**src/rtl/i2c_tx_frame_fetch_if.sv**
```systemverilog
// FIFO read port plus payload byte stream between the frame fetcher and its neighbours.
// master = the fetcher; slave = the FIFO read side and the I2C byte engine.
interface i2c_tx_frame_fetch_if #(
    parameter int DATASIZE = 8
);
    logic                rempty;
    logic [DATASIZE-1:0] rd_data;
    logic                rd_en;
    logic                m_valid;
    logic                m_ready;
    logic [DATASIZE-1:0] m_data;
    logic                m_last;

    modport master (
        input  rempty, rd_data, m_ready,
        output rd_en, m_valid, m_data, m_last
    );

    modport slave (
        output rempty, rd_data, m_ready,
        input  rd_en, m_valid, m_data, m_last
    );
endinterface

```
**src/rtl/i2c_tx_frame_fetch.sv**
```systemverilog
// Read-side sequencer for the AXI->I2C async FIFO: pops length-prefixed frames
// (header N, then N payload bytes) and streams the payload with a last flag.
//
// state | meaning
// IDLE  | not fetching; enable moves to HDR
// HDR   | popping the header byte (payload count N)
// DATA  | popping payload bytes and presenting them on the stream
// DRAIN | last byte captured; waiting for its handshake
module i2c_tx_frame_fetch #(
    parameter int DATASIZE = 8,
    parameter int LENSIZE  = 8
) (
    input  logic                     rd_clk,
    input  logic                     rrst_n,
    input  logic                     enable_i,
    input  logic                     abort_i,
    i2c_tx_frame_fetch_if.master     bus,
    output logic [LENSIZE-1:0]       frame_len_o,
    output logic                     busy_o,
    output logic                     zero_len_err_o
);

    typedef enum logic [1:0] {IDLE, HDR, DATA, DRAIN} state_t;

    state_t                state_q;
    logic                  pending_q;
    logic [LENSIZE-1:0]    remaining_q;
    logic [LENSIZE-1:0]    frame_len_q;
    logic                  m_valid_q;
    logic                  m_last_q;
    logic [DATASIZE-1:0]   m_data_q;
    logic                  zero_len_err_q;

    logic                  fetch_state;
    logic                  rd_en_w;
    logic                  handshake;
    logic [LENSIZE-1:0]    rd_len;

    assign fetch_state = (state_q == HDR) || (state_q == DATA);
    // A pop may coincide with the handshake that frees the output register.
    assign rd_en_w     = fetch_state && !bus.rempty && !pending_q && !abort_i &&
                         (!m_valid_q || bus.m_ready);
    assign handshake   = m_valid_q && bus.m_ready;
    assign rd_len      = LENSIZE'(bus.rd_data);

    always_ff @(posedge rd_clk or negedge rrst_n) begin
        if (!rrst_n) begin
            state_q        <= IDLE;
            pending_q      <= 1'b0;
            remaining_q    <= '0;
            frame_len_q    <= '0;
            m_valid_q      <= 1'b0;
            m_last_q       <= 1'b0;
            m_data_q       <= '0;
            zero_len_err_q <= 1'b0;
        end else begin
            zero_len_err_q <= 1'b0;
            if (abort_i) begin
                state_q     <= IDLE;
                pending_q   <= 1'b0;
                remaining_q <= '0;
                m_valid_q   <= 1'b0;
                m_last_q    <= 1'b0;
            end else begin
                pending_q <= rd_en_w;
                if (handshake) begin
                    m_valid_q <= 1'b0;
                    m_last_q  <= 1'b0;
                end
                case (state_q)
                    IDLE: begin
                        if (enable_i) state_q <= HDR;
                    end
                    HDR: begin
                        if (pending_q) begin
                            if (rd_len == '0) begin
                                zero_len_err_q <= 1'b1;
                                state_q        <= IDLE;
                            end else begin
                                frame_len_q <= rd_len;
                                remaining_q <= rd_len;
                                state_q     <= DATA;
                            end
                        end
                    end
                    DATA: begin
                        // A capture never overlaps a handshake: the pop needed the register free.
                        if (pending_q) begin
                            m_data_q  <= bus.rd_data;
                            m_valid_q <= 1'b1;
                            m_last_q  <= (remaining_q == LENSIZE'(1));
                            if (remaining_q != '0) remaining_q <= remaining_q - LENSIZE'(1);
                            if (remaining_q <= LENSIZE'(1)) state_q <= DRAIN;
                        end
                    end
                    DRAIN: begin
                        if (handshake) state_q <= IDLE;
                    end
                    default: state_q <= IDLE;
                endcase
            end
        end
    end

    assign bus.rd_en      = rd_en_w;
    assign bus.m_valid    = m_valid_q;
    assign bus.m_data     = m_data_q;
    assign bus.m_last     = m_last_q;
    assign frame_len_o    = frame_len_q;
    assign busy_o         = (state_q != IDLE);
    assign zero_len_err_o = zero_len_err_q;

endmodule

```
**src/flat_wrapper.sv**
```systemverilog
// flat-port wrapper written by rule: the top's interface ports become plain ports
module i2c_tx_frame_fetch_flat 
#(
    parameter int DATASIZE = 8,
    parameter int LENSIZE  = 8
)
  (rd_clk, rrst_n, enable_i, abort_i, frame_len_o, busy_o, zero_len_err_o, bus_rempty, bus_rd_data, bus_m_ready, bus_rd_en, bus_m_valid, bus_m_data, bus_m_last);
  i2c_tx_frame_fetch_if #(.DATASIZE(DATASIZE)) bus_i ();
  input  logic rd_clk;
  input  logic rrst_n;
  input  logic enable_i;
  input  logic abort_i;
  output logic [LENSIZE-1:0] frame_len_o;
  output logic busy_o;
  output logic zero_len_err_o;
  input wire logic [$bits(bus_i.rempty)-1:0] bus_rempty;
  input wire logic [$bits(bus_i.rd_data)-1:0] bus_rd_data;
  input wire logic [$bits(bus_i.m_ready)-1:0] bus_m_ready;
  output wire logic [$bits(bus_i.rd_en)-1:0] bus_rd_en;
  output wire logic [$bits(bus_i.m_valid)-1:0] bus_m_valid;
  output wire logic [$bits(bus_i.m_data)-1:0] bus_m_data;
  output wire logic [$bits(bus_i.m_last)-1:0] bus_m_last;
  assign bus_i.rempty = bus_rempty;
  assign bus_i.rd_data = bus_rd_data;
  assign bus_i.m_ready = bus_m_ready;
  assign bus_rd_en = bus_i.rd_en;
  assign bus_m_valid = bus_i.m_valid;
  assign bus_m_data = bus_i.m_data;
  assign bus_m_last = bus_i.m_last;
  i2c_tx_frame_fetch #(.DATASIZE(DATASIZE), .LENSIZE(LENSIZE)) u_core (.rd_clk(rd_clk), .rrst_n(rrst_n), .enable_i(enable_i), .abort_i(abort_i), .bus(bus_i), .frame_len_o(frame_len_o), .busy_o(busy_o), .zero_len_err_o(zero_len_err_o));
endmodule
```
**config.mk**
```make
export PLATFORM = ihp-sg13g2
export DESIGN_NAME = i2c_tx_frame_fetch_flat
export DESIGN_NICKNAME = d
export VERILOG_FILES = /design/src/rtl/i2c_tx_frame_fetch_if.sv /design/src/rtl/i2c_tx_frame_fetch.sv /design/src/flat_wrapper.sv
export SDC_FILE = /design/constraint.sdc
export NUM_CORES = 1
export LEC_CHECK = 0
export BUFFER_PORTS_ARGS = -buffer_cell sg13g2_buf_2
export CORE_MARGIN = 20
export CORE_UTILIZATION = 54
export CTS_CLUSTER_DIAMETER = 60
export DETAILED_ROUTE_END_ITERATION = 16
export PLACE_DENSITY_LB_ADDON = 0.3
export SYNTH_ARGS = -nofsm -noshare
export SYNTH_HDL_FRONTEND = slang
export SYNTH_SLANG_ARGS = --single-unit
```
**constraint.sdc**
```tcl
create_clock -name rd_clk -period 1.2 [get_ports rd_clk]
set_input_delay 0.24 -clock rd_clk [delete_from_list [all_inputs] [get_ports rd_clk]]
set_output_delay 0.24 -clock rd_clk [all_outputs]
set_load 0.02 [all_outputs]
```
**Yosys cells after proc, flatten, opt, wreduce, memory -nomap -nowiden**

Cells that the tools add are included.

- Register bits after elaboration: 30
- Output and inout port bits: 21
- Word-level logic and storage cells: 70
- Bits of input ports: 14

- $lt $le $gt $ge: 1
- Reductions and logical operators: 20
- Add/sub/neg operators: 1
- Equal/unequal tests: 11
- Bitwise gates (word level): 2
- Multiplexer cells: 27

Operator list:

| cell | number |
|---|---|
| 8-bit two-way mux | 5 |
| 8-bit case mux with 2 select lines | 1 |
| 2-bit two-way mux | 7 |
| 1-bit two-way mux | 13 |
| 3-bit != test, second input constant | 4 |
| 5-bit AND reduction | 2 |
| 3-bit by 2-bit != test with 1-bit output, second input constant | 3 |
| 8-bit by 1-bit equality test with 1-bit output, second input constant | 1 |
| 8-bit by 1-bit <= comparator with 1-bit output, second input constant | 1 |
| 8-bit logical NOT | 1 |
| 2-bit case mux with 4 select lines | 1 |
| 8-bit nonzero test | 1 |
| 8-bit by 1-bit subtractor with 8-bit output, second input constant | 1 |
| 1-bit logical AND | 5 |
| 2-bit equality test, second input constant | 2 |
| 1-bit logical NOT | 4 |
| 4-bit AND reduction | 1 |
| 3-bit AND reduction | 1 |
| 3-bit nonzero test | 1 |
| 2-bit by 1-bit equality test with 1-bit output, second input constant | 1 |
| 2-bit logical NOT | 1 |
| 1-bit logical OR | 2 |
| 1-bit NOT | 2 |
| 2-bit nonzero test | 1 |

**Longest topological paths before layout**

Gate-level depths: netlist of run 1.

- Word-level depth: 7
- Mapped depth: 7
- Depth with buffers taken out: 5

**Worst setup path after synthesis of run 1**

Ideal clock, no wire load.

- Kind: input to register
- From: input port abort_i
- To: register u_core.pending_q
- Required time: 0.957 ns
- Path buffers: 1
- Arrival: 0.844 ns
- Stages: 4
- Setup slack: 0.113 ns
- Cell sequence: buf_1 inv_1 o21ai_1 nor4_1

- Cells in the longest elaborated chain, start to end: 4

Ends and longest elaborated chain:

| what | RTL line | RTL |
|---|---|---|
| start: declaration | flat_wrapper.sv:12 | `input logic abort_i;` |
| 1-bit logical NOT | i2c_tx_frame_fetch.sv:41 | `assign rd_en_w = fetch_state && !bus.rempty && !pending_q && !abort_i &&` |
| 1-bit logical AND (2 in a row) | i2c_tx_frame_fetch.sv:41 |  |
| via bus_rd_en | flat_wrapper.sv:19 | `output wire logic [$bits(bus_i.rd_en)-1:0] bus_rd_en;` |
| 1-bit two-way mux | i2c_tx_frame_fetch.sv:58 | `if (abort_i) begin` |
| end signal: assignment | i2c_tx_frame_fetch.sv:65 | `pending_q <= rd_en_w;` |
| end: declaration | i2c_tx_frame_fetch.sv:26 | `logic pending_q;` |

The timed path passes the listed nets, and every way through them passes these cells.
A chain may end at the register's enable or synchronous reset.

**Worst setup path in the final report of run 1**

- From: register u_core.state_q[0]
- To: output port bus_rd_en

- Cells in the longest elaborated chain, start to end: 6
- Elaborated cells between the ends (all ways): 7

Ends and longest elaborated chain:

| what | RTL line | RTL |
|---|---|---|
| start: declaration | i2c_tx_frame_fetch.sv:25 | `state_t state_q;` |
| start signal: assignment | i2c_tx_frame_fetch.sv:48 | `state_q <= IDLE;` |
| start signal: assignment | i2c_tx_frame_fetch.sv:59 | `state_q <= IDLE;` |
| start signal: assignment | i2c_tx_frame_fetch.sv:72 | `if (enable_i) state_q <= HDR;` |
| 2-bit by 1-bit equality test with 1-bit output / 2-bit equality test (equally long branches) | i2c_tx_frame_fetch.sv:39 | `assign fetch_state = (state_q == HDR) \|\| (state_q == DATA);` |
| 1-bit logical OR * | i2c_tx_frame_fetch.sv:39 |  |
| 1-bit logical AND * (4 in a row) | i2c_tx_frame_fetch.sv:41 |  |
| end: declaration | flat_wrapper.sv:19 |  |

Mark *: on every way between the ends. The rest lies on a longest branch, timed or not.

==> metrics.md, run 1 <==
| Metric | Value |
|---|---|
| Synth top area share | 54.47% |
| Worst setup path end | bus_rd_en |
| Tap cells | 0 |
| H-tree depth | 3 |
| Crit start category | flop |
| Critical Path Start | u_core.state_q[0]$_DFFE_PN0P_ |
| Cell area power density | 652.5 nW/um^2 |
| Root Driver | buf_4 |
| Sequential share of power | about two thirds |
| Routability congestion estimate | slightly above 0.5 |
| Core Area | approximately 4500 sq um |
| Count of final hold-check violations | 0 |
| Status | finished clean |
| Most numerous cell in the Yosys netlist | dfrbpq_1 |
| Main synth FF type | dfrbpq_1 |
| Starting density of the core | approximately three fifths |
| Max cap viols | 0 |
| Hold_sp | abort_i |
| Gr usage total | ~6.7% |
| Total Nets Final | 236 |
| Clock slew at reported path FFs | 40 ps |
| First-pass GRT wire length | 8913 um |
| Peak supply drop | ~4500 uV |
| Sw frac | 18.03% |
| Vias post-DR | between 1000 and 1500 |
| RSZ-0062 raised after global routing | no |
| CTS Buf Count | 9 |
| Die height | 110.7 um |
| Slew HR | between 80% and 90% |
| Minimum setup slack among reg-to-reg paths | 70 ps |
| Syn_nets | 160 |
| DR pass1 iterations | 4 |
| Reg2reg end | u_core.pending_q$_DFF_PN0_ |
| Ratio of cells with drive above 1 in the final layout | 27.93% |
| Min Hold Slack | 205.0 ps |
| Clock Sinks | 30 |
| Vias in the first global route | 1425 |
| GRT busiest layer | Metal2 |
| Comb power frac | 11.3% |
| LEAKAGE | between 80 and 90 nW |
| Largest net degree at the start of global routing | 9 |
| Cells after Synth | approximately 150 |
| CTS tree | built |
| Synth cell types | 24 |
| Worst Max-Slew Pin Slew | 282.5 ps |
| Initial antenna violation count | 0 |
| Worst hold path type | input port to flop |
| Final min period | 1147 ps |
| Post-route ant nets | 0 |
| Grt Metal3 use | 10.25% |
| Clock network fraction of design power | 23.0% |
| Synth top cells by count | 30 x dfrbpq_1, 16 x mux2_1, 15 x o21ai_1 |
| HPWL after DPL | 4381 um |
| Internal Power | 1.847 mW |
| Number of setup violations in the final report | 0 |
| Synth Register Bits | 30 |
| Critical path class | flop to output pin |
| Worst EP arrival | 910 ps |
| CP max FO | 5 |
| DR vias/cell | 6.356 |
| DRC Markers | 0 |
| Fmax | 871.8 MHz |
| Clock latency reported for the late side of the worst-skew pair | approximately 220 ps |
| Synth area leader | dfrbpq_1 |
| Dominant cells by area after synthesis | dfrbpq_1 54%, mux2_1 11%, o21ai_1 5.0% |
| Setup Skew | approximately 4.7 ps |
| Max-slew violations | 0 |
| Seq/Total Area, Yosys | 54.47% |
| Syn Std Cell Area | 2698 sq um |
| R2r startpoint | u_core.state_q[0]$_DFFE_PN0P_ |
| WP data required | 960 ps |
| Routed wire length | 5781 um |
| Final worst-path cycle share | 95.59% |
| Psw | 0.4062 mW |
| Ant diodes | 0 |
| Overflow after GRT | 0 |
| Max-fanout violation count | 0 |
| Layout area overhead | 27.98% |
| Drt wl/cell | 26.04 um |
| R2R depth | 11 |
| Metal2 GRT Util | 17.53% |
| Clk buf depth | 2 |
| Total Die Area | 12250 sq um |
| Setup TNS Final | 0 ps |
| # rows | 17 |
| Syn avg cell area | around 18 sq um |
| 1st-iter DRT viols | 76 |
| Crit. End Element | output pin |
| Die span in x | around 110 um |
| Global routing usage on Metal4 | 0% |
| Util after Layout | 76.67% |
| I/O Pins | 35 |
| Synthesis Warnings | 1 |
| Port bufs | 34 |
## worst max-delay path, stage by stage, from the launching register on
cell and delay, ps:
dfrbpq_2 200, buf_8 70, nor2b_2 90, o21ai_1 80, nor4_2 110, buf_2 140
## layout make-up
type	instances	area, sq um
clock inverters	2	10.89
flip-flops and latches	30	1473
repair buffers	69	631.4
fillers	206	1051
inverters	6	32.66
clock buffers	9	130.6
multi-input cells	106	1174
## power groups by stage
stage          combinational, mW  sequential, mW  clock (mW)
2_1_floorplan             0.0755            1.53           0
3_3_place_gp               0.232            1.49           0
3_5_place_dp               0.238            1.49           0
4_1_cts                    0.253            1.48       0.523
5_1_grt                    0.272            1.48       0.558
6_report                   0.255            1.48       0.517
## stage by stage
step	area [sq um]	std cells	worst slack, ps	total power, mW
after floorplan	2698	146	113.3	1.602
after global placement	3137	200	9.003	1.720
after detailed placement	3137	200	-39.29	1.730
after CTS	3393	220	2.497	2.255
after global routing	3453	222	0.9091	2.316
final	3453	222	52.96	2.253
## cells in the final DEF (no fill, tap or decap), types with 3 or more instances in the layout
cell / n
or2_1: 3
nand3b_1: 3
buf_4: 9
a21oi_1: 10
dfrbpq_1: 28
buf_1: 29
nor3_1: 5
nand2b_1: 3
nor2b_1: 3
o21ai_1: 15
nand2_1: 12
nand3_1: 8
nor4_2: 3
buf_2: 36
mux2_1: 16
nor2_1: 7
and2_1: 3
buf_8: 4
inv_1: 8
## cells by family (layout without fill, tap and decap cells)
logic type	count (synthesis)	count (layout)	share of synthesized area, %
buffers and inverters	10	86	3.497
and+or+nand+nor	58	58	19.57
muxes	16	16	10.76
DFF	30	30	54.47
AOI/OAI and AO/OA	32	32	11.70
## flip-flops by register name, summed over array words and instances, names as in the netlist
name,count
u_core.frame_len_o,8
u_core.pending_q,1
u_core.state_q,2
u_core.bus.m_valid,1
u_core.bus.m_data,8
u_core.zero_len_err_o,1
u_core.remaining_q,8
u_core.bus.m_last,1
## routing by layer
metal	share of wire, %	wire length (um)
Metal5	0.069	4
Metal4	2.3	131
Metal3	43	2495
Metal2	54	3150
## worst min-delay path by stage
stage	depth (start not counted)	slack, ps	endpoint
floorplan	2	280	u_core.remaining_q[7]$_DFFE_PN0P_
global placement	2	290	u_core.frame_len_o[7]$_DFFE_PN0P_
detailed placement	2	300	u_core.bus.m_last$_DFF_PN0_
CTS	2	190	u_core.zero_len_err_o$_DFF_PN0_
global route	2	200	u_core.zero_len_err_o$_DFF_PN0_
finish	2	210	u_core.zero_len_err_o$_DFF_PN0_
## timing repair
item | in CTS | in global routing
hold buffers | 0 | 0
resized for setup | 7 | 5
pin swaps | 1 | 3
setup buffers | 9 | 2
endpoints found under the setup margin | 1 | 17
No activity file was read; power rests on OpenSTA's default activity.
==> run 2: changes to the inputs <==
Settings changed: REMOVE_ABC_BUFFERS from default to 1.
==> metrics.md, run 2 (same netlist as run 1, synthesis figures left out) <==
| Metric | Value |
|---|---|
| Largest net degree at the start of global routing | 9 (unchanged) |
| Cell area power density | 666.9 nW/um^2 (+2.2%) |
| CTS Buf Count | 9 (unchanged) |
| Clock latency reported for the late side of the worst-skew pair | 220 ps (about the same) |
| Status | finished, violations left |
| LEAKAGE | 93.14 nW (+8.3%) |
| # rows | 17 (unchanged) |
| Clock slew at reported path FFs | 40 ps (about the same) |
| Port bufs | 34 (unchanged) |
| Setup TNS Final | -18.31 ps (-18.31 ps) |
| Power Total | 2.245 mW (-0.37%) |
| Filler cells | 201 (-2.4%) |
| Metal2 wire length | 3040 um (-3.5%) |
| Post-route ant nets | 0 (unchanged) |
| I/O Pins | 35 (unchanged) |
| RSZ-0062 raised after global routing | yes |
| Most frequent cells in the layout | 35 x buf_2, 28 x dfrbpq_1, 24 x buf_1 |
| PnR worst setup slack | -18.31 ps (-71.27 ps) |
| Minimum setup slack among reg-to-reg paths | 70 ps (about the same) |
| DR vias/cell | 6.488 (+2.1%) |
| Clk buf depth | 2 (unchanged) |
| Area of the multi-input gates | 1165 sq um (-0.77%) |
| Count of final hold-check violations | 0 (unchanged) |
| CP max FO | 5 (unchanged) |
| CTS tree | built |
| Crit. End Element | output pin |
| Number of setup violations in the final report | 1 (+1) |
| Hold path depth | 3 (+1) |
| Total Nets Final | 229 (-3.0%) |
| Design area | 3366 sq um (-2.5%) |
| Clock Sinks | 30 (unchanged) |
| Gr usage total | 6.981% (+0.27 points) |
| Ratio of cells with drive above 1 in the final layout | 26.98% (-0.95 points) |
| DP Area | 3152 sq um (+0.46%) |
| Die span in x | 110.7 um (unchanged) |
| Vias in the first global route | 1416 (-0.63%) |
| Drt wl/cell | 27.60 um (+6.0%) |
| Failing checks | negative setup slack |
| Slew HR | 89.16% (+0.43 points) |
| H-tree depth | 3 (unchanged) |
| Vias post-DR | 1395 (-1.1%) |
| Overflow after GRT | 0 (unchanged) |
| Max-slew violations | 0 (unchanged) |
| Min Hold Slack | 210.9 ps (+5.878 ps) |
| Final worst-path cycle share | 101.5% (+5.9 points) |
| Critical path class | flop to output pin |
| Max-fanout violation count | 0 (unchanged) |
| Sequential cell area | 1473 sq um (unchanged) |
| DRC Markers | 0 (unchanged) |
| DR pass1 iterations | 4 (unchanged) |
| Commonest non-fill, non-tap cell in the layout | buf_2 |
| Final min period | 1218 ps (+71.27 ps) |
| Max cap viols | 0 (unchanged) |
| Routed length on Metal4 | 350 um (+170%) |
| Core Area | 4503 sq um (unchanged) |
| Fmax | 820.8 MHz (-5.8%) |
| HPWL after DPL | 4533 um (+3.5%) |
| R2R depth | 5 (-6) |
| Initial antenna violation count | 0 (unchanged) |
| Setup Skew | 6.282 ps (+1.616 ps) |
| Peak supply drop | 3875 uV (-13%) |
| Total Die Area | 12250 sq um (unchanged) |
| Crit start category | flop |
| Die height | 110.7 um (unchanged) |
| Ant diodes | 0 (unchanged) |
| Util after Layout | 74.74% (-1.9 points) |
| Routed wire length | 5934 um (+2.6%) |
| Metal3 Routed Length | 2511 um (+0.64%) |
| WP data required | 960 ps (about the same) |
| Root Driver | buf_4 |
| Worst EP arrival | 980 ps (+70 ps) |
| 1st-iter DRT viols | 111 (+46%) |
| Worst hold path type | input port to flop |
| First-pass GRT wire length | 9208 um (+3.3%) |
| Layout area overhead | 24.75% |
| Starting density of the core | 59.91% (unchanged) |
| Worst Max-Slew Pin Slew | 271.7 ps (-10.81 ps) |
| Tap cells | 0 (unchanged) |
| Routability congestion estimate | 0.4949 (-2.4%) |
==> run 2: stage by stage <==
| stage | worst slack (ps) | cells |
|---|---|---|
| floorplan | 106.2 | 142 |
| global placement | 14.86 | 201 |
| detailed placement | -88.69 | 201 |
| CTS | 12.82 | 212 |
| global route | -110.8 | 215 |
| finish | -18.31 | 215 |
==> run 2: critical path, stage by stage (launching register included) <==
cell and delay [ps]:
dfrbpq_2 220, nor2b_2 140, o21ai_1 100, nor4_2 170, buf_2 140
==> run 2: cell type report <==
class                           instances  share of cell area [%]
Multi-Input combinational cell        106                   34.61
Sequential cell                        30                   43.77
Inverter                                6                  0.9704
Clock buffer                            9                   3.881
Clock inverter                          2                  0.3235
Timing Repair Buffer                   62                   16.44
==> run 2: report_power, final <==
group,internal [mW],switching [mW]
clock network,0.279,0.244
registers,1.45,0.0277
logic,0.110,0.134
total,1.84,0.406
==> run 2: final timing paths <==
check	startpoint	to
min in group asynchronous	rrst_n	u_core.remaining_q[3]$_DFFE_PN0P_
hold reg to reg	u_core.frame_len_o[1]$_DFFE_PN0P_	u_core.frame_len_o[1]$_DFFE_PN0P_
max in group asynchronous	rrst_n	u_core.frame_len_o[3]$_DFFE_PN0P_
setup reg to reg	u_core.remaining_q[2]$_DFFE_PN0P_	u_core.remaining_q[7]$_DFFE_PN0P_
hold / removal	bus_rempty	u_core.pending_q$_DFF_PN0_
setup / recovery	u_core.state_q[1]$_DFFE_PN0P_	bus_rd_en
==> run 2: timing repair <==
action | CTS | global route
pin swaps | 0 | 2
setup buffers | 0 | 3
endpoints found under the setup margin | 1 | 6
resized for setup | 1 | 7
hold buffers | 0 | 0
==> run 2: per-layer routing <==
metal	vias up	share of wire [%]	track usage (%)
Metal1	681	-	-
Metal2	648	51	18.04
Metal3	62	42	10.69
Metal4	4	5.9	0.1566
Metal5	-	0.52	0
